### src/rtl/gate_sweep_ctrl.sv
// Truth-table sweep controller: walks every input combination of a gate under test,
// samples its output after a settle interval and reports pass/fail. Optional macro:
// GATE_SWEEP_STOP_ON_FAIL_EN ends the sweep at the first mismatching vector.
module gate_sweep_ctrl #(
  parameter int N_INPUTS      = 2,
  parameter int SETTLE_CYCLES = 2,
  parameter logic [(1<<N_INPUTS)-1:0] EXP_TT = 4'b0001
) (
  input  logic                clk,
  input  logic                rst,
  input  logic                start,
  output logic [N_INPUTS-1:0] dut_in,
  input  logic                dut_out,
  output logic                busy,
  output logic                done,
  output logic                pass,
  output logic [N_INPUTS:0]   fail_count,
  output logic [N_INPUTS-1:0] first_fail_vec
);

  localparam int                  NVEC     = 1 << N_INPUTS;
  localparam logic [N_INPUTS-1:0] VEC_LAST = N_INPUTS'(NVEC - 1);
  localparam logic [3:0]          CNT_LAST = 4'(SETTLE_CYCLES - 1);

  typedef enum logic [1:0] {
    IDLE   = 2'd0,
    SETTLE = 2'd1,
    SAMPLE = 2'd2,
    DONE   = 2'd3
  } state_t;

  state_t              state_q, state_d;
  logic [N_INPUTS-1:0] vec_q, vec_d;
  logic [3:0]          cnt_q, cnt_d;
  logic [N_INPUTS:0]   fail_count_q, fail_count_d;
  logic [N_INPUTS-1:0] first_fail_vec_q, first_fail_vec_d;
  logic                fail_seen_q, fail_seen_d;
  logic                pass_q, pass_d;
  logic                mismatch;
  logic                last_vec;

  always_comb begin
    state_d          = state_q;
    vec_d            = vec_q;
    cnt_d            = cnt_q;
    fail_count_d     = fail_count_q;
    first_fail_vec_d = first_fail_vec_q;
    fail_seen_d      = fail_seen_q;
    pass_d           = pass_q;
    last_vec         = 1'b0;

    // Anything that does not compare equal, including an unknown output, is a mismatch.
    mismatch = 1'b1;
    if (dut_out == EXP_TT[vec_q]) mismatch = 1'b0;

    case (state_q)
      IDLE: begin
        if (start) begin
          state_d          = SETTLE;
          vec_d            = '0;
          cnt_d            = '0;
          fail_count_d     = '0;
          first_fail_vec_d = '0;
          fail_seen_d      = 1'b0;
          pass_d           = 1'b0;
        end
      end
      SETTLE: begin
        cnt_d = cnt_q + 4'd1;
        if (cnt_q == CNT_LAST) state_d = SAMPLE;
      end
      SAMPLE: begin
        if (mismatch) begin
          fail_count_d = fail_count_q + 1'b1;
          if (!fail_seen_q) begin
            first_fail_vec_d = vec_q;
            fail_seen_d      = 1'b1;
          end
        end
`ifdef GATE_SWEEP_STOP_ON_FAIL_EN
        last_vec = (vec_q == VEC_LAST) || mismatch;
`else
        last_vec = (vec_q == VEC_LAST);
`endif
        if (last_vec) begin
          state_d = DONE;
          pass_d  = (fail_count_d == '0);
        end else begin
          state_d = SETTLE;
          vec_d   = vec_q + 1'b1;
          cnt_d   = '0;
        end
      end
      DONE: begin
        state_d = IDLE;
      end
      default: begin
        state_d = IDLE;
      end
    endcase
  end

  always_ff @(posedge clk) begin
    if (rst) begin
      state_q          <= IDLE;
      vec_q            <= '0;
      cnt_q            <= '0;
      fail_count_q     <= '0;
      first_fail_vec_q <= '0;
      fail_seen_q      <= 1'b0;
      pass_q           <= 1'b0;
    end else begin
      state_q          <= state_d;
      vec_q            <= vec_d;
      cnt_q            <= cnt_d;
      fail_count_q     <= fail_count_d;
      first_fail_vec_q <= first_fail_vec_d;
      fail_seen_q      <= fail_seen_d;
      pass_q           <= pass_d;
    end
  end

  // The vector is only driven while the sweep is exercising the gate.
  assign dut_in         = (state_q == SETTLE || state_q == SAMPLE) ? vec_q : '0;
  assign busy           = (state_q != IDLE);
  assign done           = (state_q == DONE);
  assign pass           = pass_q;
  assign fail_count     = fail_count_q;
  assign first_fail_vec = first_fail_vec_q;

endmodule

### config.mk
export PLATFORM = ihp-sg13g2
export DESIGN_NAME = gate_sweep_ctrl
export DESIGN_NICKNAME = d
export VERILOG_FILES = /design/src/rtl/gate_sweep_ctrl.sv
export SDC_FILE = /design/constraint.sdc
export NUM_CORES = 1
export LEC_CHECK = 0
export ABC_CLOCK_PERIOD_IN_PS = 1550
export BUFFER_PORTS_ARGS = -buffer_cell sg13g2_buf_1
export CELL_PAD_IN_SITES_DETAIL_PLACEMENT = 1
export CELL_PAD_IN_SITES_GLOBAL_PLACEMENT = 2
export CORE_AREA = 20 20 88 91
export CTS_CLUSTER_DIAMETER = 100
export DETAILED_ROUTE_END_ITERATION = 10
export DIE_AREA = 0 0 108 111
export MAX_ROUTING_LAYER = Metal4
export PLACE_DENSITY_LB_ADDON = 0.1
export SYNTH_ARGS = -nofsm -noshare
export SYNTH_HDL_FRONTEND = slang
export SYNTH_SLANG_ARGS = --single-unit
### constraint.sdc
create_clock -name clk -period 1.55 [get_ports clk]
set_input_delay 0.31 -clock clk [delete_from_list [all_inputs] [get_ports clk]]
set_output_delay 0.31 -clock clk [all_outputs]
set_load 0.05 [all_outputs]
==> metrics, run 1 <==
library cells used by synthesis=30; Post-CTS Setup Bufs=0; crit-path most repeated cell=buf_1; Syn. warnings=1; final worst-path cycle share=0.8486; path type of the worst setup path=flop to output pin; H-tree Lvls=2; final setup fails=0; max-cap violations=0; post-synthesis area per instance=15.27 sq um; # resized after CTS=0; XOR/XNOR Fraction of Synth Area=0.02459; routability cong.=0.5861; Clk Tree Root Cell=buf_2; compound-cell area share of the yosys netlist=0.1742; R2R depth=5; CTS Buffer Depth=2; Metal4 Use GR=0.001234; Setup crit end=dut_in[1]; CP Max Fanout=8; critical path's largest stage delay=220 ps; final global-route overflow total=0; Worst-path clk slew=60 ps; top-area cell type share of the netlist area=0.4150; CP arrival=1010 ps; max_slew headroom=0.8531; Synth area leaders=dfrbpq_1 (41%), a21oi_1 (5.6%), o21ai_1 (5.6%); r2r endpoint=first_fail_vec[0]$_SDFFE_PP0P_; clock latency at the later pin of the worst-skew pair=190 ps; first-pass GRT wire length=5450 um; post-synthesis cell area=0.001771 sq mm; placed instance area=0.001918 sq mm; grt peak-use layer=Metal2; num rows=18; PortBufs=13; peak supply drop=3.050 mV; Worst Tran Pin Value=368.3 ps; largest net degree at the start of global routing=9; GRT Util Overall=0.05943; Die H=111 um; die area=0.01199 sq mm; TritonCTS Sinks=15; Hold WS=303.0 ps; initial antenna violation count=0; post-synthesis simple-gate area fraction=0.2254; outcome=complete, no violations; register area share after synthesis=0.4150; final net count=155; DRT Wirelength=3334 um; DR vias=838; PwrDens=414.6 mW/mm^2; post-synth top area cell=dfrbpq_1; HPWL Detailed=2591 um; share of cells above drive strength 1=0.06000; clock buffer count from CTS=5; max-fanout violation count=0; crit path launch type=flop; Slew Limit Fails=0; Wirelength per Cell=22.23 um; Design Area, Final=0.001969 sq mm; I/O Pins=14; clock skew=11.10 ps; drc violations=0; CP Launch Point=state_q[0]$_SDFFE_PP0P_; global-route Metal3 utilization=0.05798; mux contribution to synthesized area=0.06250; CORE AREA=0.004605 sq mm; Inserted Diodes=0; TritonRoute pass-1 iters=4; Critical Path RT=1240 ps; Detail Route Antenna Nets=0; DR iter-0 viols=24; number of global-route vias before repair=905; Worst R2R Start=state_q[1]$_SDFFE_PP0P_; Die X=108 um; WP depth=4; Tap Cells=0; P_leak=153.4 nW; CTS tree=built; CP cell instances=buf_1, nand2b_2, a21oi_1, buf_1; Metal2 Usage GRT=0.1197; via density per instance=5.587; FF-to-FF setup slack=360 ps; cells after synthesis=116; largest delay contributor family on the critical path=buffers and inverters; final setup TNS=0 ps; Slowest cell on crit path=buf_1; largest family of logic cells by synthesized area=simple AND/OR/NAND/NOR gates; Initial Util=0.3846; Worst Setup End Kind=output pin; Area growth syn-to-layout=11.17%; Tmin final=1315 ps; Fin. Hold Viols=0; post-cts hold buffer count=0; hold crit path type=flop to flop; Yosys reg bits=15; post-layout util=0.4275; Worst Path Buf+Inv=2; RSZ-0062 raised after global routing=no; Fmax achieved=760.3 MHz
area by class of cell:
type	count	area [sq um]
Fill cell	362	2636
Multi-Input combinational cell	82	861.8
Sequential cell	15	734.8
Timing Repair Buffer	20	145.2
Tie cell	15	108.9
Inverter	12	67.13
Clock buffer	5	45.36
Clock inverter	1	5.443
cells in the mapped netlist:
cell type	instances
and2_1	1
buf_1	2
xnor2_1	1
a221oi_1	5
or2_1	3
buf_4	1
o21ai_1	11
a22oi_1	1
mux2_2	1
nand2b_2	1
nand3b_1	4
inv_2	1
nand2b_1	5
xor2_1	2
mux2_1	5
nand3_1	2
buf_8	3
nor2_1	6
inv_1	11
a21oi_1	11
nor3_1	1
nor2b_1	4
a21o_1	2
and3_1	2
tiehi	1
nor4_1	2
or4_1	1
dfrbpq_1	15
nand2_1	10
nor2_2	1
worst register-to-register path: stages, from the launching register on:
cell	delay (ps)
dfrbpq_1	250
buf_1	190
nor2b_1	190
and3_1	200
nand2_1	70
a221oi_1	140
how the worst min path moves through the flow:
stage	from	end	slack (ps)	cells past startpoint
final	first_fail_vec[1]$_SDFFE_PP0P_	first_fail_vec[1]$_SDFFE_PP0P_	300	2
after global routing	pass$_SDFFE_PP0P_	pass$_SDFFE_PP0P_	340	2
after CTS	first_fail_vec[1]$_SDFFE_PP0P_	first_fail_vec[1]$_SDFFE_PP0P_	310	2
after detailed placement	first_fail_vec[1]$_SDFFE_PP0P_	first_fail_vec[1]$_SDFFE_PP0P_	300	2
after global placement	first_fail_vec[1]$_SDFFE_PP0P_	first_fail_vec[1]$_SDFFE_PP0P_	290	2
after floorplan	fail_seen_q$_SDFFE_PP0P_	fail_seen_q$_SDFFE_PP0P_	280	2
state kept, by name, indices dropped and copies added (netlist names):
register / count
cnt_q: 4
fail_count: 3
fail_seen_q: 1
first_fail_vec: 2
pass: 1
state_q: 2
vec_q: 2
cells by family (layout without fill, tap and decap cells):
kind of cell	Yosys count	in the layout
xor gates and xnor gates	3	3
AOI/OAI and AO/OA	30	30
and+or+nand+nor	43	43
DFF	15	15
other	1	15
buffers and inverters	18	38
muxes	6	6
through the flow:
| step | setup WS [ps] | std cells | total power [W] |
|---|---|---|---|
| after floorplan | 478.4 | 130 | 0.0006436 |
| after global placement | 402.6 | 144 | 0.0006627 |
| after detailed placement | 417.9 | 144 | 0.0006629 |
| after CTS | 211.7 | 150 | 0.0008234 |
| after global routing | 134.9 | 150 | 0.0008517 |
| final | 234.7 | 150 | 0.0008161 |
where the power goes:
group	switching (W)	internal [W]
combinational	0.0000717	0.0000398
clock	0.0000948	0.0000658
sequential	0.00000759	0.000536
layout by cell type (no fill, tap or decap), drive strengths merged:
cell type and n:
o21ai 11, nand2 10, nor2b 4, nor2 7, a21oi 11, or4 1, and2 1, xor2 2
nand3 2, nor3 1, nor4 2, inv 13, nand2b 6, nand3b 4, buf 25, xnor2 1
a21o 2, mux2 6, a22oi 1, or2 3, tiehi 15, and3 2, a221oi 5, dfrbpq 15
per-layer routing:
metal	up-vias	part of all wire	wire (um)
Metal2	371	0.58	1945
Metal3	8	0.40	1349
Metal5	-	0	0
Metal1	459	-	-
Metal4	0	0.012	39
No activity file was read; power rests on OpenSTA's default activity.
==> run 2: changes to the inputs <==
ABC_CLOCK_PERIOD_IN_PS = 1300   (was 1550)
CORE_AREA = 20 20 91 94   (was 20 20 88 91)
DIE_AREA = 0 0 111 114   (was 0 0 108 111)
clock period = 1.3 ns   (was 1.55 ns; I/O delays follow)
==> metrics, run 2 (synthesis results as in run 1) <==
Worst-path clk slew=40 ps (was 60 ps); Slew Limit Fails=0 (unchanged); hold crit path type=flop to flop (unchanged); path type of the worst setup path=flop to output pin (unchanged); DRT Wirelength=3584 um (was 3334 um); H-tree Lvls=2 (unchanged); max-fanout violation count=0 (unchanged); outcome=complete, no violations (unchanged); storage element area=734.8 sq um (unchanged); # resized after CTS=0 (unchanged); P_leak=166.6 nW (was 153.4 nW); critical path's largest stage delay=220 ps (about the same); GRT Util Overall=0.06063 (was 0.05943); CP cell instances=nand2b_1, a21oi_1, buf_1 (was buf_1, nand2b_2, a21oi_1, buf_1); Fin. Hold Viols=0 (unchanged); Die H=114 um (was 111 um); CP Max Fanout=6 (was 8); Worst Setup End Kind=output pin (unchanged); Wirelength per Cell=23.58 um (was 22.23 um); drc violations=0 (unchanged); placed instance area=0.001932 sq mm (was 0.001918 sq mm); max reg flops=4 (unchanged); post-cts hold buffer count=0 (unchanged); sequential power share=0.625 (was 0.666); Gate power share=0.129 (was 0.137); CTS tree=built (unchanged); die area=0.01265 sq mm (was 0.01199 sq mm); PwrDens=519.6 mW/mm^2 (was 414.6 mW/mm^2); DR vias=852 (was 838); number of fillers in the final layout=363 (was 362); largest net degree at the start of global routing=9 (unchanged); clock latency at the later pin of the worst-skew pair=190 ps (about the same); clock group share of total power=0.246 (was 0.197); I/O Pins=14 (unchanged); peak supply drop=3.951 mV (was 3.050 mV); Inserted Diodes=0 (unchanged); final worst-path cycle share=0.9213; most frequent cells in the layout=buf_1 (22), dfrbpq_1 (15), tiehi (15) (was buf_1 (20), dfrbpq_1 (15), tiehi (15)); share of cells above drive strength 1=0.05921 (was 0.06000); Clk Tree Root Cell=buf_4 (was buf_2); Design Area, Final=0.002010 sq mm (was 0.001969 sq mm); max_slew headroom=0.8779 (was 0.8531); Post-CTS Setup Bufs=0 (unchanged); final net count=157 (was 155); Switching Power=0.0002106 W (was 0.0001742 W); RSZ-0062 raised after global routing=no (unchanged); CTS Buffer Depth=2 (unchanged); initial antenna violation count=0 (unchanged); Slowest cell on crit path=buf_1 (unchanged); first-pass GRT wire length=5774 um (was 5450 um); routability cong.=0.5800 (was 0.5861); final setup fails=0 (unchanged); PortBufs=13 (unchanged); final setup TNS=0 ps (unchanged); Tmin final=1198 ps; Die X=111 um (was 108 um); Tap Cells=0 (unchanged); most common cell after layout, fill and taps aside=buf_1 (unchanged); DR iter-0 viols=52 (was 24); clock skew=4.125 ps (was 11.10 ps); TritonRoute pass-1 iters=4 (unchanged); TritonCTS Sinks=15 (unchanged); final global-route overflow total=0 (unchanged); via density per instance=5.605 (was 5.587); Critical Path RT=1040 ps (was 1240 ps); switching share of power=0.2016 (was 0.2134); Area growth syn-to-layout=13.52% (was 11.17%); area of the multi-input gates=861.8 sq um (unchanged); Initial Util=0.3689 (was 0.3846); number of global-route vias before repair=922 (was 905); crit path launch type=flop (unchanged); Detail Route Antenna Nets=0 (unchanged); internal power=0.0008339 W (was 0.0006418 W); max-cap violations=0 (unchanged); Worst Tran Pin Value=306.3 ps (was 368.3 ps); Largest Register=cnt_q (unchanged); num rows=18 (unchanged); CORE AREA=0.004801 sq mm (was 0.004605 sq mm); clock buffer count from CTS=5 (unchanged); Fmax achieved=834.9 MHz; CP arrival=940 ps (was 1010 ps); HPWL Detailed=2826 um (was 2591 um)
## run 2: cell count changes in the layout (fill, tap and decap cells not counted), sizes merged
| cell | delta |
|---|---|
| buf | +2 |
## run 2: power by group through the flow
stage / logic, W / registers, W / clock network [W]
2_1_floorplan: 0.000110 / 0.000658 / 0
3_3_place_gp: 0.000132 / 0.000659 / 0
3_5_place_dp: 0.000134 / 0.000660 / 0
4_1_cts: 0.000136 / 0.000653 / 0.000262
5_1_grt: 0.000152 / 0.000654 / 0.000280
6_report: 0.000135 / 0.000653 / 0.000257
## run 2: path summary, 6_finish.rpt
kind / to / start / slack [ps] / cells past startpoint
max: dut_in[1] / state_q[0]$_SDFFE_PP0P_ / 100 / 3
min: first_fail_vec[0]$_SDFFE_PP0P_ / first_fail_vec[0]$_SDFFE_PP0P_ / 300 / 2
max reg2reg: first_fail_vec[0]$_SDFFE_PP0P_ / state_q[1]$_SDFFE_PP0P_ / 250 / 5
min reg2reg: first_fail_vec[0]$_SDFFE_PP0P_ / first_fail_vec[0]$_SDFFE_PP0P_ / 300 / 2
## run 2: metrics by stage
stage          utilization  hold slack [ps]  power [W]  setup WS, ps  cells
6_report            0.4187            299.3   0.001045         102.2    152
5_1_grt             0.4187            321.1   0.001086         11.99    152
4_1_cts             0.4187            304.1   0.001051         85.43    152
3_5_place_dp        0.4025            292.5  0.0007944         240.4    146
3_3_place_gp        0.4025            283.9  0.0007916         262.0    146
2_1_floorplan            -            284.6  0.0007673         278.4    130
## run 2: worst max-delay path: cells and delay by family, from the launching register on
| family | cells | cell delay, ps |
|---|---|---|
| and+or+nand+nor | 1 | 200 |
| DFF | 1 | 210 |
| buffers and inverters | 1 | 220 |
| AOI/OAI and AO/OA | 1 | 120 |
## run 2: final cells by class
| cell class | count | area share |
|---|---|---|
| multi-input combinational | 82 | 0.4287 |
| sequential | 15 | 0.3655 |
| clock buffer | 5 | 0.03610 |
| timing repair buffer | 22 | 0.07942 |
| tie | 15 | 0.05415 |
| clock inverter | 1 | 0.002708 |
| inverter | 12 | 0.03339 |
## run 2: layer usage
layer   vias up  routed length, um  global-route usage
Metal2      381               2109              0.1242
Metal3        4               1471             0.05849
Metal5        -                  0                   -
Metal1      467                  -                   -
Metal4        0                  4                   0
==> run 3: changes to the inputs <==
ABC_AREA = 1   (was default)
CORE_AREA = 20 20 87 90   (was 20 20 91 94)
DIE_AREA = 0 0 107 110   (was 0 0 111 114)
==> metrics, run 3 <==
post-cts hold buffer count=0 (unchanged); Fin. Hold Viols=0 (unchanged); clock latency at the later pin of the worst-skew pair=180 ps (was 190 ps); Yosys reg bits=15 (unchanged); library cells used by synthesis=23 (was 30); largest net degree at the start of global routing=8 (was 9); most frequent cell after synthesis=nand2_1 (was dfrbpq_1); max-cap violations=0 (unchanged); ys flop type=dfrbpq_1 (unchanged); clock buffer count from CTS=5 (unchanged); Post-synth top cells=nand2_1 (20), dfrbpq_1 (15), inv_1 (13) (was dfrbpq_1 (15), a21oi_1 (11), inv_1 (11), o21ai_1 (11), nand2_1 (10)); max reg flops=4 (unchanged); Metal4 Use GR=0 (unchanged); Worst Tran Pin Value=267.0 ps (was 306.3 ps); Die X=107 um (was 111 um); Tap Cells=0 (unchanged); DR vias=729 (was 852); Post-CTS Setup Bufs=0 (unchanged); Synth area leaders=dfrbpq_1 (48%), nand2_1 (9.5%), o21ai_1 (6.0%) (was dfrbpq_1 (41%), a21oi_1 (5.6%), o21ai_1 (5.6%)); CTS tree=built (unchanged); Worst-path clk slew=50 ps (was 40 ps); H-tree Lvls=2 (unchanged); number of global-route vias before repair=779 (was 922); most common cell after layout, fill and taps aside=nand2_1 (was buf_1); final global-route overflow total=0 (unchanged); Wirelength per Cell=20.66 um (was 23.58 um); PortBufs=13 (unchanged); HPWL Detailed=2406 um (was 2826 um); routability cong.=0.5679 (was 0.5800); critical path's largest stage delay=240 ps (was 220 ps); outcome=complete, no violations (unchanged); TritonCTS Sinks=15 (unchanged); I/O Pins=14 (unchanged); crit path launch type=flop (unchanged); Detail Route Antenna Nets=0 (unchanged); Tmin final=1179 ps (was 1198 ps); post-synthesis cell area=0.001522 sq mm (was 0.001771 sq mm); TritonRoute pass-1 iters=4 (unchanged); die area=0.01177 sq mm (was 0.01265 sq mm); Initial Util=0.3551 (was 0.3689); Inserted Diodes=0 (unchanged); Slowest cell on crit path=dfrbpq_1 (was buf_1); CP cell instances=inv_4, nor2_2, inv_2, a21oi_1, buf_2 (was nand2b_1, a21oi_1, buf_1); CP arrival=920 ps (was 940 ps); final net count=147 (was 157); PwrDens=551.5 mW/mm^2 (was 519.6 mW/mm^2); Fmax achieved=848.4 MHz (was 834.9 MHz); CTS Buffer Depth=2 (unchanged); first-pass GRT wire length=4809 um (was 5774 um); share of cells above drive strength 1=0.09859 (was 0.05921); RSZ-0062 raised after global routing=no (unchanged); drc violations=0 (unchanged); largest delay contributor family on the critical path=buffers and inverters (unchanged); GRT Util Overall=0.05305 (was 0.06063); Area growth syn-to-layout=17.04% (was 13.52%); max_slew headroom=0.8935 (was 0.8779); most frequent cells in the layout=nand2_1 (20), dfrbpq_1 (15), tiehi (15) (was buf_1 (22), dfrbpq_1 (15), tiehi (15)); cells after synthesis=108 (was 116); final worst-path cycle share=0.9067 (was 0.9213); clock skew=3.350 ps (was 4.125 ps); grt peak-use layer=Metal2 (unchanged); register area share after synthesis=0.4827 (was 0.4150); DRT Wirelength=2934 um (was 3584 um); P_leak=146.3 nW (was 166.6 nW); peak supply drop=4.430 mV (was 3.951 mV); Slew Limit Fails=0 (unchanged); global-route Metal3 utilization=0.05605 (was 0.05849); Critical Path RT=1040 ps (about the same); Metal2 Usage GRT=0.1023 (was 0.1242); Largest Register=cnt_q (unchanged); Power Total=0.0009826 W (was 0.001045 W); post-synth top area cell=dfrbpq_1 (unchanged); post-synthesis area per instance=14.10 sq um (was 15.27 sq um); num rows=17 (was 18); path type of the worst setup path=flop to output pin (unchanged); final setup TNS=0 ps (unchanged); Worst Path Buf+Inv=3 (was 1); top-area cell type share of the netlist area=0.4827 (was 0.4150); Design Area, Final=0.001782 sq mm (was 0.002010 sq mm); max-fanout violation count=0 (unchanged); Syn. warnings=1 (unchanged); initial antenna violation count=0 (unchanged); final setup fails=0 (unchanged); DR iter-0 viols=23 (was 52); Worst Setup End Kind=output pin (unchanged); CORE AREA=0.004287 sq mm (was 0.004801 sq mm); hold crit path type=input pin to flop (was flop to flop); via density per instance=5.134 (was 5.605); CP Max Fanout=7 (was 6); Die H=110 um (was 114 um); Clk Tree Root Cell=buf_2 (was buf_4); placed instance area=0.001725 sq mm (was 0.001932 sq mm)
-- run 3: cell type report --
class | count | area (sq um)
multi-input cells | 76 | 684.0
repair buffers | 15 | 112.5
fillers | 331 | 2506
tie cells | 15 | 108.9
flip-flops and latches | 15 | 734.8
clock inverters | 1 | 5.443
clock buffers | 5 | 45.36
inverters | 15 | 90.72
-- run 3: worst register-to-register path: cells and delay by family, from the launching register on --
family	cells	stage delay, ps
buffers and inverters	1	40
DFF	1	240
and+or+nand+nor	5	760
-- run 3: worst paths after layout --
check / from / end / slack [ps] / cells after the start
max: state_q[1]$_SDFFE_PP0P_ / dut_in[0] / 120 / 5
min reg2reg: fail_seen_q$_SDFFE_PP0P_ / fail_seen_q$_SDFFE_PP0P_ / 320 / 2
min: rst / fail_seen_q$_SDFFE_PP0P_ / 270 / 2
max reg2reg: state_q[1]$_SDFFE_PP0P_ / cnt_q[2]$_SDFFE_PP0P_ / 160 / 6
-- run 3: metrics by stage --
stage | instances | utilization | hold WS (ps) | worst slack, ps
global placement | 136 | 0.4025 | 307.4 | 183.7
finish | 142 | 0.4156 | 265.7 | 121.3
global route | 142 | 0.4156 | 267.4 | 38.86
floorplan | 122 | - | 284.3 | 193.3
CTS | 142 | 0.4147 | 269.4 | 2.510
detailed placement | 136 | 0.4025 | 306.3 | 181.1
-- run 3: what timing repair did --
action / in CTS / in global routing
endpoints found under the setup margin: 1 / 2
hold endpoints to repair: 0 / 0
resized for setup: 1 / 2
-- run 3: cells by family (layout without fill, tap and decap cells) --
group,Yosys count,in the layout,synth area share
xor gates and xnor gates,2,2,0.01907
and+or+nand+nor,53,53,0.3004
buffers and inverters,16,36,0.06317
AOI/OAI and AO/OA,21,21,0.1299
DFF,15,15,0.4827
other,1,15,0.004768
-- run 3: metal layers --
| metal | vias to the layer above | wire length, um |
|---|---|---|
| Metal1 | 415 | - |
| Metal2 | 314 | 1807 |
| Metal3 | 0 | 1126 |
| Metal4 | 0 | 0 |
| Metal5 | - | 0 |
-- run 3: power by group --
part	internal (W)	switching [W]
clock	0.0000783	0.000107
sequential	0.000651	0.0000119
combinational	0.0000394	0.0000945
